The PDK used here is ASAP7 with modified .lib files: the timing, capacitance and power values were changed, while the .lef, .gds and wire RC files are unchanged. All results below are for the modified .lib, and differ from what the original PDK gives.

`src/rtl/fetch_unit_pkg.sv`:
```
// Shared definitions for the instruction fetch unit: state encoding,
// decoder opcode constants and the default reset PC.
package fetch_unit_pkg;

  localparam int unsigned XLEN     = 32;
  localparam int unsigned OPC_W    = 6;
  localparam int unsigned STATE_W  = 2;

  localparam logic [STATE_W-1:0] ST_IDLE  = 2'd0;
  localparam logic [STATE_W-1:0] ST_FETCH = 2'd1;
  localparam logic [STATE_W-1:0] ST_VALID = 2'd2;

  localparam logic [OPC_W-1:0] OP_R   = 6'b000000;
  localparam logic [OPC_W-1:0] OP_J   = 6'b000010;
  localparam logic [OPC_W-1:0] OP_JAL = 6'b000011;
  localparam logic [OPC_W-1:0] OP_BEQ = 6'b000100;

  localparam logic [XLEN-1:0] RESET_PC_DEFAULT = 32'h0000_0000;

endpackage

```
`src/rtl/fetch_unit_next_pc_calc.sv`:
```
// Combinational next-PC selection: jump target, taken branch, or PC+4.
// Jump outranks branch; all arithmetic wraps modulo 2^32.
module next_pc_calc
  import fetch_unit_pkg::*;
(
  input  logic [31:0] PC,
  input  logic [31:0] Instr,
  input  logic        Jump,
  input  logic        Branch,
  input  logic        Zero,
  output logic [31:0] NextPC
);

  logic [31:0] pc4;
  logic [31:0] jump_target;
  logic [31:0] branch_off;
  logic [5:0]  unused_opcode;

  assign unused_opcode = Instr[31:26];
  assign pc4           = PC + 32'd4;
  assign jump_target   = {pc4[31:28], Instr[25:0], 2'b00};
  assign branch_off    = {{14{Instr[15]}}, Instr[15:0], 2'b00};

  always_comb begin
    NextPC = pc4;
    if (Jump) begin
      NextPC = jump_target;
    end else if (Branch && Zero) begin
      NextPC = pc4 + branch_off;
    end
  end

endmodule

```
`src/rtl/fetch_unit.sv`:
```
// Instruction fetch unit: requests the word at PC, holds it for decode until
// downstream accepts it, then advances PC and counts the retired instruction.
module fetch_unit
  import fetch_unit_pkg::*;
#(
  parameter logic [31:0] RESET_PC = RESET_PC_DEFAULT
) (
  input  logic        clk,
  input  logic        reset,
  output logic        imem_req,
  output logic [31:0] imem_addr,
  input  logic        imem_ready,
  input  logic [31:0] imem_rdata,
  output logic [31:0] Instr,
  output logic [5:0]  Opcode,
  output logic        InstrValid,
  output logic [31:0] PC,
  input  logic        Stall,
  input  logic        Jump,
  input  logic        Branch,
  input  logic        Zero,
  output logic [31:0] InstrCount
);

  logic [STATE_W-1:0] state_q, state_d;
  logic [31:0]        pc_q, pc_d;
  logic [31:0]        instr_q, instr_d;
  logic [31:0]        count_q, count_d;
  logic               req_q, req_d;
  logic               valid_q, valid_d;
  logic [31:0]        next_pc;

  next_pc_calc u_next_pc_calc (
    .PC     (pc_q),
    .Instr  (instr_q),
    .Jump   (Jump),
    .Branch (Branch),
    .Zero   (Zero),
    .NextPC (next_pc)
  );

  always_ff @(posedge clk) begin
    if (reset) begin
      state_q <= ST_IDLE;
      pc_q    <= RESET_PC;
      instr_q <= 32'd0;
      count_q <= 32'd0;
      req_q   <= 1'b0;
      valid_q <= 1'b0;
    end else begin
      state_q <= state_d;
      pc_q    <= pc_d;
      instr_q <= instr_d;
      count_q <= count_d;
      req_q   <= req_d;
      valid_q <= valid_d;
    end
  end

  // Request/valid flags are registered copies of the decoded next state.
  always_comb begin
    state_d = state_q;
    pc_d    = pc_q;
    instr_d = instr_q;
    count_d = count_q;
    case (state_q)
      ST_IDLE: state_d = ST_FETCH;
      ST_FETCH: begin
        if (imem_ready) begin
          instr_d = imem_rdata;
          state_d = ST_VALID;
        end
      end
      ST_VALID: begin
        if (!Stall) begin
          pc_d    = next_pc;
          count_d = count_q + 32'd1;
          state_d = ST_FETCH;
        end
      end
      default: state_d = ST_IDLE;
    endcase
    req_d   = (state_d == ST_FETCH);
    valid_d = (state_d == ST_VALID);
  end

  assign imem_req   = req_q;
  assign imem_addr  = pc_q;
  assign PC         = pc_q;
  assign Instr      = instr_q;
  assign Opcode     = instr_q[31:26];
  assign InstrValid = valid_q;
  assign InstrCount = count_q;

endmodule

```
`config.mk`:
```
export PLATFORM = asap7
export DESIGN_NAME = fetch_unit
export DESIGN_NICKNAME = d
export VERILOG_FILES = /design/src/rtl/fetch_unit_pkg.sv /design/src/rtl/fetch_unit_next_pc_calc.sv /design/src/rtl/fetch_unit.sv
export SDC_FILE = /design/constraint.sdc
export NUM_CORES = 1
export LEC_CHECK = 0
export BUFFER_PORTS_ARGS = -buffer_cell BUFx4_ASAP7_75t_R
export CAP_MARGIN = 20
export CORE_ASPECT_RATIO = 1.2
export CORE_MARGIN = 0.75
export CORE_UTILIZATION = 50
export CORNER = TC
export CTS_CLUSTER_DIAMETER = 10
export DETAILED_ROUTE_END_ITERATION = 8
export MAX_ROUTING_LAYER = M5
export PLACE_DENSITY = 0.72
export RECOVER_POWER = 50
export SKIP_CTS_REPAIR_TIMING = 1
export SLEW_MARGIN = 20
export SYNTH_ARGS = -nofsm -noshare
export SYNTH_HDL_FRONTEND = slang
export SYNTH_SLANG_ARGS = --single-unit
export TC_NLDM_LIB_FILES = /design/modified/asap7sc7p5t_AO_RVT_TT_nldm_211120.lib /design/modified/asap7sc7p5t_INVBUF_RVT_TT_nldm_220122.lib /design/modified/asap7sc7p5t_OA_RVT_TT_nldm_211120.lib /design/modified/asap7sc7p5t_SIMPLE_RVT_TT_nldm_211120.lib /design/modified/asap7sc7p5t_SEQ_RVT_TT_nldm_220123.lib
```
`constraint.sdc`:
```
# times in ps, capacitances in fF
create_clock -name clk -period 1065 [get_ports clk]
set_clock_uncertainty 15 [all_clocks]
set_input_delay 106.5 -clock clk [delete_from_list [all_inputs] [get_ports clk]]
set_output_delay 106.5 -clock clk [all_outputs]
set_load 2 [all_outputs]
```
`asap7_excerpts/config.mk`:
```
# Excerpt of asap7/config.mk
# A value set with ?= is a default, which the design's own settings replace.
export DONT_USE_CELLS          = *x1p*_ASAP7* *xp*_ASAP7*
export DONT_USE_CELLS          += SDF* ICG*
export IO_PLACER_H             ?= M4
export IO_PLACER_V             ?= M5
export PLACE_DENSITY ?= 0.60
export MIN_ROUTING_LAYER       ?= M2
export MIN_CLK_ROUTING_LAYER   ?= M4
export MAX_ROUTING_LAYER       ?= M7
```
`asap7_excerpts/tech.lef`:
```
# Excerpt of asap7/lef/asap7_tech_1x_201209.lef
LAYER M2
  TYPE ROUTING ;
  DIRECTION HORIZONTAL ;
  WIDTH 0.018 ;
  PITCH 0.045 0.036 ;
END M2
LAYER M3
  TYPE ROUTING ;
  DIRECTION VERTICAL ;
  PITCH 0.036 ;
  WIDTH 0.018 ;
END M3
LAYER M4
  TYPE ROUTING ;
  DIRECTION HORIZONTAL ;
  PITCH 0.048 ;
  WIDTH 0.024 ;
END M4
LAYER M5
  TYPE ROUTING ;
  DIRECTION VERTICAL ;
  PITCH 0.048 ;
  WIDTH 0.024 ;
END M5
LAYER M6
  TYPE ROUTING ;
  DIRECTION HORIZONTAL ;
  PITCH 0.064 ;
  WIDTH 0.032 ;
END M6
LAYER M7
  TYPE ROUTING ;
  DIRECTION VERTICAL ;
  PITCH 0.064 ;
  WIDTH 0.032 ;
  TYPE ROUTING ;
  DIRECTION VERTICAL ;
END M7
# Excerpt of asap7/lef/asap7sc7p5t_28_R_1x_220121a.lef
SITE asap7sc7p5t
  CLASS CORE ;
  SIZE 0.054 BY 0.270 ;
END asap7sc7p5t
```
`asap7_excerpts/setRC.tcl`:
```
# Excerpt of asap7/setRC.tcl
# kohm/um and fF/um, for estimates until the routed wires are extracted.
set_layer_rc -layer M2 -resistance 4.62311E-02 -capacitance 1.84542E-01
set_layer_rc -layer M3 -resistance 3.63251E-02 -capacitance 1.53955E-01
set_layer_rc -layer M4 -resistance 2.03083E-02 -capacitance 1.89434E-01
set_layer_rc -layer M5 -resistance 1.93005E-02 -capacitance 1.71593E-01
set_layer_rc -layer M6 -resistance 1.18619E-02 -capacitance 1.76146E-01
set_layer_rc -layer M7 -resistance 1.25311E-02 -capacitance 1.47030E-01
set_wire_rc -signal -resistance 3.23151E-02 -capacitance 1.73323E-01
set_wire_rc -clock -resistance 5.13971E-02 -capacitance 1.44549E-01
```
`asap7_excerpts/modified/cells.lib`:
```
/* Modified .lib (not the original ASAP7 values) */
/* An excerpt, not the whole library; the values are the modified ones that the flow read. It holds,
   for a selection of cell families, the type with the most instances after synthesis of the first
   run. It also covers part of the worst setup path after layout of the first run. Some of that
   path's arcs have their delay table, with only the index points near the path's slews and loads.
   Where several tables fit an arc's edges, the slowest sets its delay; tables that set no delay on
   this path are left out. Further tables are examples, with their first few index points only. All
   files have the units and conditions of the first. Everything else is left out. */
/* /design/modified/asap7sc7p5t_AO_RVT_TT_nldm_211120.lib (modified) */
library (asap7sc7p5t_AO_RVT_TT_nldm_211120) {
  delay_model : table_lookup;
  capacitive_load_unit (1,ff);
  leakage_power_unit : "1pW";
  time_unit : "1ps";
  voltage_unit : "1V";
  input_threshold_pct_fall : 50;
  input_threshold_pct_rise : 50;
  nom_voltage : 0.7;
  output_threshold_pct_fall : 50;
  output_threshold_pct_rise : 50;
  slew_lower_threshold_pct_fall : 10;
  slew_lower_threshold_pct_rise : 10;
  slew_upper_threshold_pct_fall : 90;
  slew_upper_threshold_pct_rise : 90;
  lu_table_template (delay_template_7x7_x1) {
    variable_1 : input_net_transition;
    variable_2 : total_output_net_capacitance;
  }
  cell (AO21x1_ASAP7_75t_R) {
    area : 0.08748;
    leakage_power () {
      value : 166.226;
    }
    pin (Y) {
      direction : output;
      function : "(A1 * A2) + (B)";
    }
    pin (A1) {
      direction : input;
      capacitance : 0.650549;
      rise_capacitance : 0.650549;
      fall_capacitance : 0.64055;
    }
    pin (A2) {
      direction : input;
      capacitance : 0.666923;
      rise_capacitance : 0.666923;
      fall_capacitance : 0.666444;
    }
    pin (B) {
      direction : input;
      capacitance : 0.667762;
      rise_capacitance : 0.660477;
      fall_capacitance : 0.667762;
    }
  }
  cell (AOI211x1_ASAP7_75t_R) {
    area : 0.17496;
    pin (Y) {
      direction : output;
      function : "(!A1 * !B * !C) + (!A2 * !B * !C)";
      timing () {
        related_pin : "A1";
        timing_sense : negative_unate;
        timing_type : combinational;
        cell_fall (delay_template_7x7_x1) {
          index_1 ("40, 80");
          index_2 ("2.88, 5.76, 11.52");
          values ( \
            "40.6934, 59.7095, 97.3822", \
            "50.2529, 70.8209, 108.226" \
          );
        }
      }
    }
    pin (A1) {
      direction : input;
      capacitance : 0.960982;
      rise_capacitance : 0.951632;
      fall_capacitance : 0.960982;
    }
    pin (A2) {
      direction : input;
      capacitance : 1.05892;
      rise_capacitance : 1.04045;
      fall_capacitance : 1.05892;
    }
    pin (B) {
      direction : input;
      capacitance : 1.03039;
      rise_capacitance : 1.01435;
      fall_capacitance : 1.03039;
    }
    pin (C) {
      direction : input;
      capacitance : 1.1281;
      rise_capacitance : 1.1281;
      fall_capacitance : 1.12731;
    }
  }
}
/* /design/modified/asap7sc7p5t_INVBUF_RVT_TT_nldm_220122.lib (modified) */
library (asap7sc7p5t_INVBUF_RVT_TT_nldm_211120) {
  lu_table_template (delay_template_7x7_x1) {
    variable_1 : input_net_transition;
    variable_2 : total_output_net_capacitance;
  }
  power_lut_template (power_template_7x7_x1) {
    variable_1 : input_transition_time;
    variable_2 : total_output_net_capacitance;
  }
  cell (BUFx2_ASAP7_75t_R) {
    area : 0.0729;
    leakage_power () {
      value : 377.9;
    }
    pin (Y) {
      direction : output;
      function : "A";
      timing () {
        related_pin : "A";
        timing_sense : positive_unate;
        timing_type : combinational;
        cell_rise (delay_template_7x7_x1) {
          index_1 ("5, 10");
          index_2 ("1.44, 2.88, 5.76");
          values ( \
            "14.5682, 17.4205, 22.5603", \
            "16.0975, 18.8898, 24.1238" \
          );
        }
      }
      internal_power () {
        related_pin : "A";
        rise_power (power_template_7x7_x1) {
          index_1 ("5, 10");
          index_2 ("1.44, 2.88");
          values ( \
            "0.281545, 0.295008", \
            "0.27564, 0.287986" \
          );
        }
      }
    }
    pin (A) {
      direction : input;
      capacitance : 0.635792;
      rise_capacitance : 0.635792;
      fall_capacitance : 0.635734;
    }
  }
  cell (INVx1_ASAP7_75t_R) {
    area : 0.04374;
    leakage_power () {
      value : 144.779;
    }
    pin (Y) {
      direction : output;
      function : "!A";
      timing () {
        related_pin : "A";
        timing_sense : negative_unate;
        timing_type : combinational;
        cell_fall (delay_template_7x7_x1) {
          index_1 ("80, 160");
          index_2 ("2.88, 5.76, 11.52");
          values ( \
            "34.1925, 48.5568, 70.0773", \
            "45.6965, 65.6401, 94.8931" \
          );
        }
      }
    }
    pin (A) {
      direction : input;
      capacitance : 0.830704;
      rise_capacitance : 0.830704;
      fall_capacitance : 0.830327;
    }
  }
}
/* /design/modified/asap7sc7p5t_OA_RVT_TT_nldm_211120.lib (modified) */
library (asap7sc7p5t_OA_RVT_TT_nldm_211120) {
  lu_table_template (delay_template_7x7_x1) {
    variable_1 : input_net_transition;
    variable_2 : total_output_net_capacitance;
  }
  cell (OA211x2_ASAP7_75t_R) {
    area : 0.11664;
    leakage_power () {
      value : 407.206;
    }
    pin (Y) {
      direction : output;
      function : "(A1 * B * C) + (A2 * B * C)";
      timing () {
        related_pin : "A1";
        timing_sense : positive_unate;
        timing_type : combinational;
        cell_fall (delay_template_7x7_x1) {
          index_1 ("20, 40, 80");
          index_2 ("1.44, 2.88");
          values ( \
            "38.4185, 42.7269", \
            "43.8332, 48.0857", \
            "52.7522, 57.2473" \
          );
        }
      }
    }
    pin (A1) {
      direction : input;
      capacitance : 0.561306;
      rise_capacitance : 0.555591;
      fall_capacitance : 0.561306;
    }
    pin (A2) {
      direction : input;
      capacitance : 0.594444;
      rise_capacitance : 0.594149;
      fall_capacitance : 0.594444;
    }
    pin (B) {
      direction : input;
      capacitance : 0.452884;
      rise_capacitance : 0.452884;
      fall_capacitance : 0.445681;
    }
    pin (C) {
      direction : input;
      capacitance : 0.465122;
      rise_capacitance : 0.465122;
      fall_capacitance : 0.455234;
    }
  }
}
/* /design/modified/asap7sc7p5t_SIMPLE_RVT_TT_nldm_211120.lib (modified) */
library (asap7sc7p5t_SIMPLE_RVT_TT_nldm_211120) {
  lu_table_template (delay_template_7x7_x1) {
    variable_1 : input_net_transition;
    variable_2 : total_output_net_capacitance;
  }
  power_lut_template (power_template_7x7_x1) {
    variable_1 : input_transition_time;
    variable_2 : total_output_net_capacitance;
  }
  cell (AND3x1_ASAP7_75t_R) {
    area : 0.08748;
    leakage_power () {
      value : 175.322;
    }
    pin (Y) {
      direction : output;
      function : "(A * B * C)";
      timing () {
        related_pin : "B";
        timing_sense : positive_unate;
        timing_type : combinational;
        cell_rise (delay_template_7x7_x1) {
          index_1 ("20, 40");
          index_2 ("0.72, 1.44, 2.88");
          values ( \
            "33.7432, 38.5019, 46.7496", \
            "38.7274, 43.6492, 52.0225" \
          );
        }
      }
    }
    pin (A) {
      direction : input;
      capacitance : 0.754886;
      rise_capacitance : 0.754051;
      fall_capacitance : 0.754886;
    }
    pin (B) {
      direction : input;
      capacitance : 0.707859;
      rise_capacitance : 0.707859;
      fall_capacitance : 0.692609;
    }
    pin (C) {
      direction : input;
      capacitance : 0.706931;
      rise_capacitance : 0.706931;
      fall_capacitance : 0.690275;
    }
  }
  cell (FAx1_ASAP7_75t_R) {
    area : 0.20412;
    pin (CON) {
      direction : output;
      function : "(!A * !B) + (!A * !CI) + (!B * !CI)";
      timing () {
        related_pin : "B";
        timing_sense : negative_unate;
        timing_type : combinational;
        when : "(!A * CI)";
        cell_rise (delay_template_7x7_x1) {
          index_1 ("80, 160");
          index_2 ("2.88, 5.76");
          values ( \
            "95.7412, 130.891", \
            "126.338, 170.041" \
          );
        }
      }
    }
    pin (SN) {
      direction : output;
      function : "(A * B * !CI) + (A * !B * CI) + (!A * B * CI) + (!A * !B * !CI)";
    }
    pin (A) {
      direction : input;
      capacitance : 1.75388;
      rise_capacitance : 1.75036;
      fall_capacitance : 1.75388;
    }
    pin (B) {
      direction : input;
      capacitance : 1.91684;
      rise_capacitance : 1.91603;
      fall_capacitance : 1.91684;
    }
    pin (CI) {
      direction : input;
      capacitance : 1.43468;
      rise_capacitance : 1.43261;
      fall_capacitance : 1.43468;
    }
  }
  cell (MAJx2_ASAP7_75t_R) {
    area : 0.13122;
    leakage_power () {
      value : 479.804;
    }
    pin (Y) {
      direction : output;
      function : "(A * B) + (A * C) + (B * C)";
    }
    pin (A) {
      direction : input;
      capacitance : 0.573713;
      rise_capacitance : 0.573364;
      fall_capacitance : 0.573713;
    }
    pin (B) {
      direction : input;
      capacitance : 1.0826;
      rise_capacitance : 1.07402;
      fall_capacitance : 1.0826;
    }
    pin (C) {
      direction : input;
      capacitance : 0.92065;
      rise_capacitance : 0.92065;
      fall_capacitance : 0.919851;
    }
  }
  cell (NAND2x1_ASAP7_75t_R) {
    area : 0.08748;
    leakage_power () {
      value : 173.347;
    }
    pin (Y) {
      direction : output;
      function : "(!A) + (!B)";
    }
    pin (A) {
      direction : input;
      capacitance : 1.109;
      rise_capacitance : 1.109;
      fall_capacitance : 1.06845;
    }
    pin (B) {
      direction : input;
      capacitance : 1.10917;
      rise_capacitance : 1.1075;
      fall_capacitance : 1.10917;
    }
  }
  cell (NAND3x1_ASAP7_75t_R) {
    area : 0.16038;
    pin (Y) {
      direction : output;
      function : "(!A) + (!B) + (!C)";
      timing () {
        related_pin : "C";
        timing_sense : negative_unate;
        timing_type : combinational;
        cell_rise (delay_template_7x7_x1) {
          index_1 ("20, 40, 80");
          index_2 ("2.88, 5.76");
          values ( \
            "31.4928, 44.3209", \
            "39.7685, 52.6559", \
            "54.5315, 69.3543" \
          );
        }
      }
    }
    pin (A) {
      direction : input;
      capacitance : 1.44881;
      rise_capacitance : 1.44759;
      fall_capacitance : 1.44881;
    }
    pin (B) {
      direction : input;
      capacitance : 1.41157;
      rise_capacitance : 1.41157;
      fall_capacitance : 1.35203;
    }
    pin (C) {
      direction : input;
      capacitance : 1.35296;
      rise_capacitance : 1.35296;
      fall_capacitance : 1.2878;
    }
  }
  cell (NOR2x1_ASAP7_75t_R) {
    area : 0.08748;
    leakage_power () {
      value : 146.892;
    }
    pin (Y) {
      direction : output;
      function : "(!A * !B)";
      timing () {
        related_pin : "A";
        timing_sense : negative_unate;
        timing_type : combinational;
        cell_rise (delay_template_7x7_x1) {
          index_1 ("5, 10");
          index_2 ("0.72, 1.44, 2.88");
          values ( \
            "11.6802, 15.211, 22.1669", \
            "13.5724, 17.1312, 24.1233" \
          );
        }
      }
    }
    pin (A) {
      direction : input;
      capacitance : 1.37186;
      rise_capacitance : 1.32033;
      fall_capacitance : 1.37186;
    }
    pin (B) {
      direction : input;
      capacitance : 1.39354;
      rise_capacitance : 1.39354;
      fall_capacitance : 1.39015;
    }
  }
  cell (OR3x1_ASAP7_75t_R) {
    area : 0.08748;
    leakage_power () {
      value : 140.277;
    }
    pin (Y) {
      direction : output;
      function : "(A) + (B) + (C)";
    }
    pin (A) {
      direction : input;
      capacitance : 0.792622;
      rise_capacitance : 0.792622;
      fall_capacitance : 0.789812;
    }
    pin (B) {
      direction : input;
      capacitance : 0.741103;
      rise_capacitance : 0.725936;
      fall_capacitance : 0.741103;
    }
    pin (C) {
      direction : input;
      capacitance : 0.741486;
      rise_capacitance : 0.724904;
      fall_capacitance : 0.741486;
    }
  }
  cell (OR5x1_ASAP7_75t_R) {
    area : 0.11664;
    pin (Y) {
      direction : output;
      function : "(A) + (B) + (C) + (D) + (E)";
      timing () {
        related_pin : "D";
        timing_sense : positive_unate;
        timing_type : combinational;
        cell_fall (delay_template_7x7_x1) {
          index_1 ("5, 10, 20");
          index_2 ("0.72, 1.44, 2.88, 5.76");
          values ( \
            "42.0094, 46.2588, 53.1057, 64.2536", \
            "43.0763, 47.3474, 54.1661, 65.3294", \
            "44.976, 49.2302, 56.0724, 67.2189" \
          );
        }
      }
    }
    pin (A) {
      direction : input;
      capacitance : 0.692326;
      rise_capacitance : 0.692326;
      fall_capacitance : 0.690498;
    }
    pin (B) {
      direction : input;
      capacitance : 0.629354;
      rise_capacitance : 0.613929;
      fall_capacitance : 0.629354;
    }
    pin (C) {
      direction : input;
      capacitance : 0.627128;
      rise_capacitance : 0.611261;
      fall_capacitance : 0.627128;
    }
    pin (D) {
      direction : input;
      capacitance : 0.627972;
      rise_capacitance : 0.612435;
      fall_capacitance : 0.627972;
    }
    pin (E) {
      direction : input;
      capacitance : 0.677965;
      rise_capacitance : 0.661302;
      fall_capacitance : 0.677965;
    }
  }
  cell (TIELOx1_ASAP7_75t_R) {
    area : 0.04374;
    leakage_power () {
      value : 4.70188;
    }
    pin (L) {
      direction : output;
      function : "0";
    }
  }
  cell (XNOR2x2_ASAP7_75t_R) {
    area : 0.16038;
    leakage_power () {
      value : 626.823;
    }
    pin (Y) {
      direction : output;
      function : "(A * B) + (!A * !B)";
      timing () {
        related_pin : "A";
        timing_sense : positive_unate;
        timing_type : combinational;
        when : "B";
        cell_rise (delay_template_7x7_x1) {
          index_1 ("40, 80, 160");
          index_2 ("1.44, 2.88");
          values ( \
            "34.306, 38.6327", \
            "41.4958, 45.9548", \
            "51.8487, 56.5423" \
          );
        }
      }
      internal_power () {
        related_pin : "B";
        when : "!A";
        rise_power (power_template_7x7_x1) {
          index_1 ("5, 10, 20");
          index_2 ("1.44, 2.88");
          values ( \
            "0.817784, 0.830873", \
            "0.811172, 0.823719", \
            "0.801436, 0.813983" \
          );
        }
      }
    }
    pin (A) {
      direction : input;
      capacitance : 1.01156;
      rise_capacitance : 1.00713;
      fall_capacitance : 1.01156;
    }
    pin (B) {
      direction : input;
      capacitance : 0.977962;
      rise_capacitance : 0.977962;
      fall_capacitance : 0.869201;
    }
  }
}
/* /design/modified/asap7sc7p5t_SEQ_RVT_TT_nldm_220123.lib (modified) */
library (asap7sc7p5t_SEQ_RVT_TT_nldm_220123) {
  lu_table_template (delay_template_7x7) {
    variable_1 : input_net_transition;
    variable_2 : total_output_net_capacitance;
  }
  power_lut_template (passive_power_template_7x1) {
    variable_1 : input_transition_time;
  }
  cell (DFFHQNx1_ASAP7_75t_R) {
    area : 0.2916;
    leakage_power () {
      value : 532.99;
    }
    pin (QN) {
      direction : output;
      function : "IQN";
      timing () {
        related_pin : "CLK";
        timing_sense : non_unate;
        timing_type : rising_edge;
        cell_rise (delay_template_7x7) {
          index_1 ("20, 40, 80");
          index_2 ("11.52, 23.04");
          values ( \
            "109.758, 159.062", \
            "115.61, 164.897", \
            "123.636, 172.926" \
          );
        }
      }
    }
    pin (CLK) {
      direction : input;
      capacitance : 0.640894;
      rise_capacitance : 0.64053;
      fall_capacitance : 0.640894;
      internal_power () {
        when : "(!D * !QN)";
        fall_power (passive_power_template_7x1) {
          index_1 ("5, 10, 20");
          values ( \
            "0.837802, 0.832791, 0.824179" \
          );
        }
      }
    }
    pin (D) {
      direction : input;
      capacitance : 0.75441;
      rise_capacitance : 0.75441;
      fall_capacitance : 0.750203;
    }
    ff (IQN,IQNN) {
      clocked_on : "CLK";
      next_state : "!D";
    }
  }
}
```
# results with the modified .lib
# --- Use of the excerpt's cells after synthesis of the first run ---
synth_cells_by_type:
  columns: ["cell_type", "n", "area_um2"]
  rows:
  - ["BUFx2", 117, 8.529]
  - ["INVx1", 110, 4.811]
  - ["DFFHQNx1", 96, 27.994]
  - ["NAND2x1", 92, 8.048]
  - ["XNOR2x2", 72, 11.547]
  - ["OR3x1", 67, 5.861]
  - ["OA211x2", 65, 7.582]
  - ["AND3x1", 56, 4.899]
  - ["AO21x1", 56, 4.899]
  - ["NOR2x1", 33, 2.887]
  - ["AOI211x1", 12, 2.100]
  - ["OR5x1", 9, 1.050]
  - ["NAND3x1", 5, 0.802]
  - ["MAJx2", 4, 0.525]
  - ["FAx1", 2, 0.408]
  - ["TIELOx1", 1, 0.044]
  - ["types not in the excerpt (27)", 304, 35.998]
  - ["total", 1101, 127.983]

# --- Cell delays on the worst setup path of the routed design of the first run ---
# Extracted parasitics: loads include the wires, and delays are computed at the effective capacitance, not at the whole load.
layout_path_start:
  path_type: "register to register"
  launch_clk_at_ps: 60.1
layout_arcs:
  columns: ["cell_type", "arc", "edge_in_out", "wire_delay_in_ps", "in_slew_ps", "fanout", "output_load_fF", "arc_delay_ps", "t_out_ps"]
  rows:
  - ["DFFHQNx1", "CLK->QN", "rise->rise", 0.0, 30.6, 14, 14.43, 123.9, 184.0]
  - ["XNOR2x2", "A->Y", "rise->rise", 2.3, 151.8, 1, 2.09, 52.8, 239.1]
  - ["FAx1", "B->CON", "rise->fall", 0.2, 20.5, 2, 3.18, 53.8, 293.2]
  - ["FAx1", "B->CON", "fall->rise", 0.4, 86.3, 3, 3.30, 103.2, 396.8]
  - ["INVx1", "A->Y", "rise->fall", 0.3, 132.7, 5, 3.67, 46.6, 443.7]
  - ["OA211x2", "B->Y", "fall->fall", 0.1, 56.4, 1, 0.88, 56.5, 500.3]
  - ["OR5x1", "D->Y", "fall->fall", 0.1, 15.5, 2, 1.96, 50.8, 551.2]
  - ["AO221x1", "B1->Y", "fall->fall", 0.1, 24.3, 1, 1.46, 41.0, 592.3]
  - ["NAND3x1", "C->Y", "fall->rise", 0.1, 20.6, 5, 4.90, 40.4, 632.8]
  - ["AOI211x1", "A1->Y", "rise->fall", 1.0, 62.3, 5, 4.83, 59.3, 693.2]
  - ["OA21x2", "A2->Y", "fall->fall", 0.4, 88.5, 4, 4.34, 55.3, 748.9]
  - ["OA211x2", "A1->Y", "fall->fall", 0.6, 26.1, 2, 2.59, 43.4, 792.8]
  - ["OA21x2", "A1->Y", "fall->fall", 0.2, 21.3, 2, 2.29, 32.6, 825.7]
  - ["OAI21x1", "A1->Y", "fall->rise", 0.2, 16.5, 1, 0.81, 15.6, 841.5]
  - ["AND3x1", "B->Y", "rise->rise", 0.0, 22.0, 1, 0.83, 34.9, 876.4]
layout_path_end:
  t_arrival_ps: 876.5
  required_ps: 1099.5
  slack_ps: 223.0

# results with the modified .lib
==> out/metrics.cfg, run 1 <==
[yosys]
async_flop_share_pct=0
synth_top_area_share_pct=21.9
synth_top_area_cell=DFFHQNx1
synth-compound-area-share_pct=27.9
ys_top_cells_by_area=DFFHQNx1, XNOR2x2, BUFx2, NAND2x1, OA211x2
synth_cell_type_count=43
ys.flop_type=DFFHQNx1
synth-simple-area-share_pct=28.8
syn_inst=1101
synthTopCellsByCount=BUFx2, INVx1, DFFHQNx1
synth-xor-area-share_pct=9.91
syn_area_um2=128
synth_most_common_cell=BUFx2
synth_warnings=1
avgSynthCellArea_um2=0.116
ys_ff_latch=96
synth_comb_area_leader=simple AND/OR/NAND/NOR gates
synthAdderAreaFrac_pct=0.729
seq_area_frac_synth_pct=21.9

[min_path]
hold_path_class=register to register
hold_start=InstrCount[18]

[clock_network]
clk_latency_ps=64
cts.path.max_buffers=2
root_buffer=BUFx4
cts_made_buffers=9
clkTransAtPathRegs_ps=36
cts_sinks=96
cts_tree=built
htree_levels=3

[timing]
worst_hold_slack_ps=57.5
worst_pin_slew_ps=287
setup-violations-final=0
setup_slack_ps=223
rsz0062_at_grt=false
finalHoldViolCount=0
fin_setup_tns_ps=0
drv_slew=0
max_freq_ghz=1.19
maxSlewHeadroom_pct=10.2
layout_min_cycle_time_ps=842
fin_crit_sh_pct=79.1

[setup_path]
start_kind=register
critPathMaxStageDelay_ps=124
cp_cell_sequence=XNOR2x2, FAx1, FAx1, INVx1, OA211x2, OR5x1, AO221x1, NAND3x1, AOI211x1, OA21x2, OA211x2, OA21x2, OAI21x1, AND3x1
crit_family=compound AO/OA/AOI/OAI gates
cp_max_fo=14
endpoint_kind=register
reg2reg_from=PC[2]
critPathBufInv=1
cp.required_ps=1099
critPathArrivalTime_ps=876
critPathSlowestCell=DFFHQNx1
worstSetupStartpoint=PC[2]
path_class=register to register

[outcome]
outcome=finished clean

[power]
power.leakage_uw=0.346
vdd_ir_drop_max_mv=0.953
finalPower_uw=332
cellPowerDensity_nw_per_um2=2310

[final_layout]
nets=1215
syn2layout_area_growth_pct=12.1
insertedDiodeCount=0
drive_above_1_share_pct=42.1
fillers=1391

[routing]
drt_pass1_iterations=4
drt-total-wl_um=2960
route.m3.wl_um=1570
wl_m2_um=1070
ant_nets=0
route.m4.wl_um=206
viasPerCell=7.73
vias=10100
route.detailed.drc=0
wl_per_cell_um=2.26
drtIter0Drc=285

[global_route]
grt_max_degree=66
grt_pass1_vias=9409
grt_overflow=0
grt_pass1_wl_um=4590
track_usage_pct=14.8

[floorplan]
start_util_pct=50.8
io_pins=175
core-area_um2=252
dieArea_um2=306
fp.dieH_um=19.0
num_rows=64
die_w_um=16.1

[placement]
dp_hpwl_um=2200
pre_cts_ws_ps=227
port_buffers=170
gp_congestion=0.649

[flow_run]
maxCapViolations=0

-- final cells by class --
| class | count | area [um^2] | share of cell area (%) |
|---|---|---|---|
| tie cells | 4 | 0.175 | 0.122 |
| clock buffers | 10 | 1.04 | 0.722 |
| well taps | 128 | 3.73 | 2.60 |
| flip-flops and latches | 96 | 28.0 | 19.5 |
| clock inverters | 6 | 1.28 | 0.894 |
| repair buffers | 179 | 18.1 | 12.6 |
| inverters | 111 | 4.88 | 3.40 |
| multi-input cells | 773 | 86.3 | 60.1 |
-- final timing paths --
| check | endpoint | slack (ps) | depth (start not counted) |
|---|---|---|---|
| max | PC[31] | 223 | 14 |
| min reg2reg | InstrCount[18] | 57 | 1 |
| min | InstrCount[18] | 57 | 1 |
| max reg2reg | PC[31] | 223 | 14 |
-- state kept, by name (all words and copies together) (netlist names) --
register,flops
state_q,2
Instr,32
PC,30
InstrCount,32
-- per-stage QoR --
stage | utilization [%] | area [um^2] | cells
after floorplan | - | 128 | 1104
after global placement | 56.1 | 141 | 1291
after detailed placement | 56.1 | 141 | 1291
after CTS | 57.0 | 144 | 1307
after global routing | 56.9 | 143 | 1307
final | 56.9 | 143 | 1307
-- where the power goes --
part	total [uW]	switching [uW]	internal (uW)	leakage (uW)
Combinational	73.7	31.7	41.7	0.291
Sequential	169	7.39	162	0.0493
Clock	89.0	54.6	34.4	0.00591
Total	332	93.7	238	0.346
-- cells in the final DEF, fill, tap and decap left out, drive strengths merged, types with 50 or more instances in the layout --
cell    instances
AND3           56
AO21           56
BUF           189
DFFHQN         96
INV           114
NAND2          92
OA21           50
OA211          65
OR3            67
XNOR2          73
-- kinds of logic after synthesis --
group	count (synthesis)
flip-flops	96
AO/OA/AOI/OAI	293
XOR/XNOR	79
AND/OR/NAND/NOR	395
buffers and inverters	231
adder cells (fa/ha/maj)	6
other	1
-- routing by layer --
| layer | global-route usage (%) | part of all wire, % | up-vias |
|---|---|---|---|
| M1 | - | - | 3937 |
| M2 | 24.3 | 36 | 5465 |
| M3 | 25.5 | 53 | 578 |
| M4 | 2.02 | 7.0 | 127 |
| M5 | 3.07 | 3.7 | 0 |
| M6 | - | 0 | 0 |
| M7 | - | 0 | - |
-- worst register-to-register path: cells and delay by family (launching register included) --
kind	cells	stage delay (ps)
AND/OR/NAND/NOR	3	126
flip-flops	1	124
buffers and inverters	1	47
adder cells (fa/ha/maj)	2	158
AO/OA/AOI/OAI	7	306
XOR/XNOR	1	55
(Power assumes the default switching activity.)
==> run 2, diff against run 1 <==
Settings changed: ABC_AREA set to 1, PLACE_DENSITY 0.72 to 0.73.
Clock period 1065 ps to 870 ps, I/O delays scaled along.
# results with the modified .lib
==> run 2 against run 1 <==
Setup slack worse by 7.4 ps; sequential share of layout area up 1.8 points; power up 16%; area after synthesis down 12%; highest routed layer unchanged; die area down 11%; final cell count down 3.8%; sequential power up 19%; sequential cell count unchanged; combinational power up 6.5%; clock-buffer cell count down 1; utilization up 2.0 points.
==> out/metrics.cfg, run 2 <==
[outcome]
outcome=finished clean

[yosys]
synthTopCellsByCount=INVx1, OA21x2, DFFHQNx1
ys.flop_type=DFFHQNx1
synth_most_common_cell=INVx1
avgSynthCellArea_um2=0.111  ; -4.5%
ys_ff_latch=96  ; unchanged
synth_warnings=1  ; unchanged
syn_inst=1018  ; -7.5%
async_flop_share_pct=0  ; unchanged
seq_area_frac_synth_pct=24.8  ; +2.9 points
ys_top_cells_by_area=DFFHQNx1, OA21x2, NAND2x1, OAI21x1, INVx1
syn_area_um2=113  ; -12%
synth_top_area_share_pct=24.8  ; +2.9 points
synth_cell_type_count=40  ; -7.0%
synth_top_area_cell=DFFHQNx1

[clock_network]
clk_latency_ps=63  ; about the same
htree_levels=3  ; unchanged
cts_made_buffers=9  ; unchanged
root_buffer=BUFx4
cts_tree=built
cts_sinks=96  ; unchanged
cts.path.max_buffers=2  ; unchanged
clkTransAtPathRegs_ps=35  ; about the same

[min_path]
hold_path_class=input pin to register
hold_start=imem_rdata[3]

[floorplan]
dieArea_um2=273  ; -11%
num_rows=60  ; -6.3%
core-area_um2=222  ; -12%
io_pins=175  ; unchanged
fp.dieH_um=18.0  ; -5.6%
start_util_pct=50.8  ; about the same
die_w_um=15.2  ; -5.5%

[routing]
route.detailed.drc=0  ; unchanged
wl_per_cell_um=2.07  ; -8.5%
ant_nets=0  ; unchanged
drt_pass1_iterations=3  ; -1
drtIter0Drc=114  ; -60%
drt-total-wl_um=2600  ; -12%
vias=8906  ; -12%
viasPerCell=7.09  ; -8.4%

[final_layout]
drive_above_1_share_pct=36.3  ; -5.7 points
mostFrequentLayoutCells=BUFx4, INVx1, OA21x2, DFFHQNx1, NAND2x1
syn2layout_area_growth_pct=16.0
fillers=1299  ; -6.6%
layout_commonest_cell=BUFx4
fin_cells=1257  ; -3.8%
insertedDiodeCount=0  ; unchanged
nets=1173  ; -3.5%

[placement]
port_buffers=170  ; unchanged
gp_congestion=0.622  ; -4.3%
dp_hpwl_um=2040  ; -7.2%
dp_cells=1241  ; -3.9%

[setup_path]
crit_family=adder cells
reg2reg_from=PC[2]
start_kind=register
cp_max_fo=5  ; -9
critPathArrivalTime_ps=685  ; -192 ps
endpoint_kind=register
reg2reg_slack_ps=216  ; -7 ps
cp_cell_sequence=XOR2x2, INVx1, FAx1, FAx1, INVx1, NAND3x1, AOI21x1, NAND2x1, INVx1, OAI21x1, OAI21x1, AOI21x1, XNOR2x1, NOR2x1, OR3x1, AOI21x1
critPathSlowestCell=DFFHQNx1
worstSetupStartpoint=PC[2]
cp.required_ps=900  ; -199 ps
critPathMaxStageDelay_ps=90  ; -34 ps
path_class=register to register
critPathBufInv=3  ; +2

[timing]
drv_slew=0  ; unchanged
layout_min_cycle_time_ps=654  ; -188 ps
fin_setup_tns_ps=0  ; unchanged
maxSlewHeadroom_pct=1.50  ; -8.7 points
setup-violations-final=0  ; unchanged
fin_crit_sh_pct=75.2  ; -3.8 points
finalHoldViolCount=0  ; unchanged
max_freq_ghz=1.53  ; +29%
worst_pin_slew_ps=315  ; +27.9 ps
rsz0062_at_grt=false

[global_route]
grt_overflow=0  ; unchanged
grt_pass1_wl_um=4030  ; -12%
grt_pass1_vias=8246  ; -12%
grt_max_degree=52  ; -21%
track_usage_pct=15.1  ; +0.24 points

[power]
cellPowerDensity_nw_per_um2=2940  ; +27%
power.leakage_uw=0.319  ; -7.9%
vdd_ir_drop_max_mv=1.38  ; +45%

[flow_run]
maxCapViolations=0  ; unchanged

run 2: kinds of logic after synthesis:
group / share of synthesized area, %
other: 0.0387
flip-flops: 24.8
buffers and inverters: 11.9
AO/OA/AOI/OAI: 29.1
AND/OR/NAND/NOR: 27.3
adder cells (fa/ha/maj): 0.477
XOR/XNOR: 6.41
run 2: routing by layer:
metal	vias to the layer above	routed length (um)	GRT usage, %	share of wire (%)
M1	3502	-	-	-
M2	4777	970	25.8	37
M3	511	1290	24.2	50
M4	116	253	3.28	9.7
M5	0	85	2.77	3.3
M6	0	0	-	0
M7	-	0	-	0
run 2: worst paths after layout:
path	endpoint	cells after the start
setup reg to reg	PC[19]	16
hold reg to reg	InstrCount[29]	1
hold / removal	Instr[3]	2
setup / recovery	PC[19]	16
run 2: cell type report:
cell class                      count  area (um^2)  area share [%]
Multi-Input combinational cell    668         71.4            54.5
Clock inverter                      7         1.30           0.990
Clock buffer                        9        0.919           0.701
Sequential cell                    96         28.0            21.4
Timing Repair Buffer              177         18.0            13.7
Tap cell                          120         3.50            2.67
Inverter                          176         7.73            5.90
Tie cell                            4        0.175           0.134
run 2: per-stage QoR:
stage	util [%]	area [um^2]	setup WS [ps]	power (uW)	hold slack (ps)
3_3_place_gp	58.0	129	243	288	50.0
4_1_cts	59.0	131	219	386	28.9
2_1_floorplan	-	113	264	266	47.6
3_5_place_dp	58.0	129	227	288	49.5
5_1_grt	59.0	131	190	392	26.9
6_report	59.0	131	216	385	31.8
run 2: where the power goes:
group / leakage (uW) / total (uW) / internal [uW] / switching [uW]
Combinational: 0.264 / 78.5 / 41.2 / 37.1
Clock: 0.00565 / 105 / 38.9 / 66.2
Sequential: 0.0492 / 201 / 198 / 3.52
==> run 3, diff against run 2 <==
Settings changed: PLACE_DENSITY 0.73 to 0.75.
Clock period 870 ps to 600 ps, I/O delays scaled along.
# results with the modified .lib
==> run 3 against run 2 <==
The flow now finishes with violations (slew limit); via count is 1.1% lower; wire length is 1.7% lower; sequential cell count stayed put; non-clock buffer count is 18 higher; setup slack worse by 200 ps; combinational power is 48% higher; die area stayed put; register-to-register slack worse by 200 ps; clock-buffer cell count stayed put; critical path type unchanged; critical endpoint unchanged; largest power group unchanged.
==> out/metrics.cfg, run 3 (same netlist as run 2, synthesis figures left out) <==
[floorplan]
core-area_um2=222  ; unchanged
dieArea_um2=273  ; unchanged
io_pins=175  ; unchanged
num_rows=60  ; unchanged
die_w_um=15.2  ; unchanged
start_util_pct=50.8  ; unchanged
fp.dieH_um=18.0  ; unchanged

[setup_path]
reg2reg_from=PC[2]
reg2reg_slack_ps=19  ; -197 ps
crit_family=compound AO/OA/AOI/OAI gates
endpoint_kind=register
critPathSlowestCell=DFFHQNx1
worstSetupEndpoint=PC[19]
r2r-end=PC[19]
critPathArrivalTime_ps=612  ; -73 ps
worstSetupStartpoint=PC[2]
path_class=register to register
reg2regPathDepth=17  ; +1
start_kind=register
cp_cell_sequence=BUFx2, NOR2x2, XOR2x2, INVx1, FAx1, INVx1, NAND3x1, AOI21x1, NAND2x1, INVx1, OAI21x1, OAI21x1, AOI21x1, XNOR2x1, NOR2x1, OR3x1, AOI21x1
critPathMaxStageDelay_ps=66  ; -24 ps
critPathBufInv=4  ; +1
cp.required_ps=631  ; -270 ps
critical_path_cell_count=17  ; +1
cp_max_fo=4  ; -1

[placement]
port_buffers=170  ; unchanged
gp_congestion=0.613  ; -1.4%
pre_cts_ws_ps=25.7  ; -201 ps
dp_cells=1257  ; +1.3%
dp_hpwl_um=2050  ; +0.56%

[clock_network]
clk_latency_ps=64  ; about the same
cts_made_buffers=9  ; unchanged
htree_levels=3  ; unchanged
root_buffer=BUFx4
clkTransAtPathRegs_ps=33  ; about the same
cts.path.max_buffers=2  ; unchanged
cts_tree=built
cts_sinks=96  ; unchanged

[timing]
fin_crit_sh_pct=96.8  ; +22 points
setup-violations-final=0  ; unchanged
worst_pin_slew_ps=330  ; +14.4 ps
drv_slew=41  ; +41
fin_setup_tns_ps=0  ; unchanged
setup_slack_ps=19.0  ; -197 ps
finalHoldViolCount=0  ; unchanged
max_freq_ghz=1.72  ; +13%
maxSlewHeadroom_pct=-3.01  ; -4.5 points
rsz0062_at_grt=false
layout_min_cycle_time_ps=581  ; -73.3 ps

[outcome]
violations=slew limit
outcome=complete, but fails checks

[global_route]
track_usage_pct=15.0  ; -0.047 points
grt_overflow=0  ; unchanged
grt_pass1_vias=8323  ; +0.93%
grt_pass1_wl_um=4020  ; about the same
grt_max_degree=52  ; unchanged

[routing]
wl_per_cell_um=2.01  ; -3.0%
drt-total-wl_um=2560  ; -1.7%
vias=8809  ; -1.1%
drt_pass1_iterations=4  ; +1
viasPerCell=6.91  ; -2.5%
route.detailed.drc=0  ; unchanged
drtIter0Drc=84  ; -26%
ant_nets=0  ; unchanged

[final_layout]
syn2layout_area_growth_pct=17.3
mostFrequentLayoutCells=BUFx4, INVx1, OA21x2, DFFHQNx1, NAND2x1
layout_commonest_cell=BUFx4
drive_above_1_share_pct=37.3  ; +0.99 points
fillers=1271  ; -2.2%
fin_cells=1275  ; +1.4%
utilization_pct=59.6  ; +0.67 points
nets=1191  ; +1.5%
insertedDiodeCount=0  ; unchanged

[power]
cellPowerDensity_nw_per_um2=4230  ; +44%
vdd_ir_drop_max_mv=1.59  ; +15%
power.leakage_uw=0.327  ; +2.5%

[flow_run]
maxCapViolations=0  ; unchanged

[min_path]
hold_path_class=input pin to register

## run 3: cell count changes in the layout (fill, tap and decap cells not counted), sizes merged
cell  before  now
BUF      186  204
## run 3: final cells by class
| type | instances | area (um^2) | share of cell area (%) |
|---|---|---|---|
| Inverter | 176 | 7.73 | 5.83 |
| Tie cell | 4 | 0.175 | 0.132 |
| Tap cell | 120 | 3.50 | 2.64 |
| Clock buffer | 9 | 0.919 | 0.693 |
| Clock inverter | 7 | 1.36 | 1.02 |
| Multi-Input combinational cell | 668 | 71.4 | 53.9 |
| Sequential cell | 96 | 28.0 | 21.1 |
| Timing Repair Buffer | 195 | 19.4 | 14.6 |
## run 3: how the worst min path moves through the flow
stage,start,to,slack (ps),depth (start not counted)
floorplan,InstrCount[29],InstrCount[29],48,1
global placement,InstrCount[29],InstrCount[29],50,1
detailed placement,InstrCount[29],InstrCount[29],50,1
CTS,imem_rdata[3],Instr[3],3,2
global route,imem_rdata[9],Instr[9],0.4,2
finish,imem_rdata[29],Instr[29],4,2
## run 3: where the power goes
part / total, uW / switching, uW / internal [uW]
logic: 116 / 54.4 / 60.9
clock network: 154 / 96.7 / 57.0
registers: 291 / 4.58 / 286
## run 3: per-stage QoR
step | total power [uW] | instance area, um^2 | hold slack [ps]
3_5_place_dp | 419 | 130 | 49.8
2_1_floorplan | 385 | 113 | 47.6
6_report | 560 | 133 | 3.91
3_3_place_gp | 419 | 130 | 50.4
4_1_cts | 563 | 133 | 2.78
5_1_grt | 572 | 133 | 0.384
## run 3: layer usage
layer / wire, um / vias to the layer above / track usage, %
M7: 0 / - / -
M6: 0 / 0 / -
M5: 94 / 0 / 2.89
M4: 243 / 120 / 3.24
M3: 1270 / 529 / 23.8
M2: 953 / 4624 / 26.1
M1: - / 3536 / -
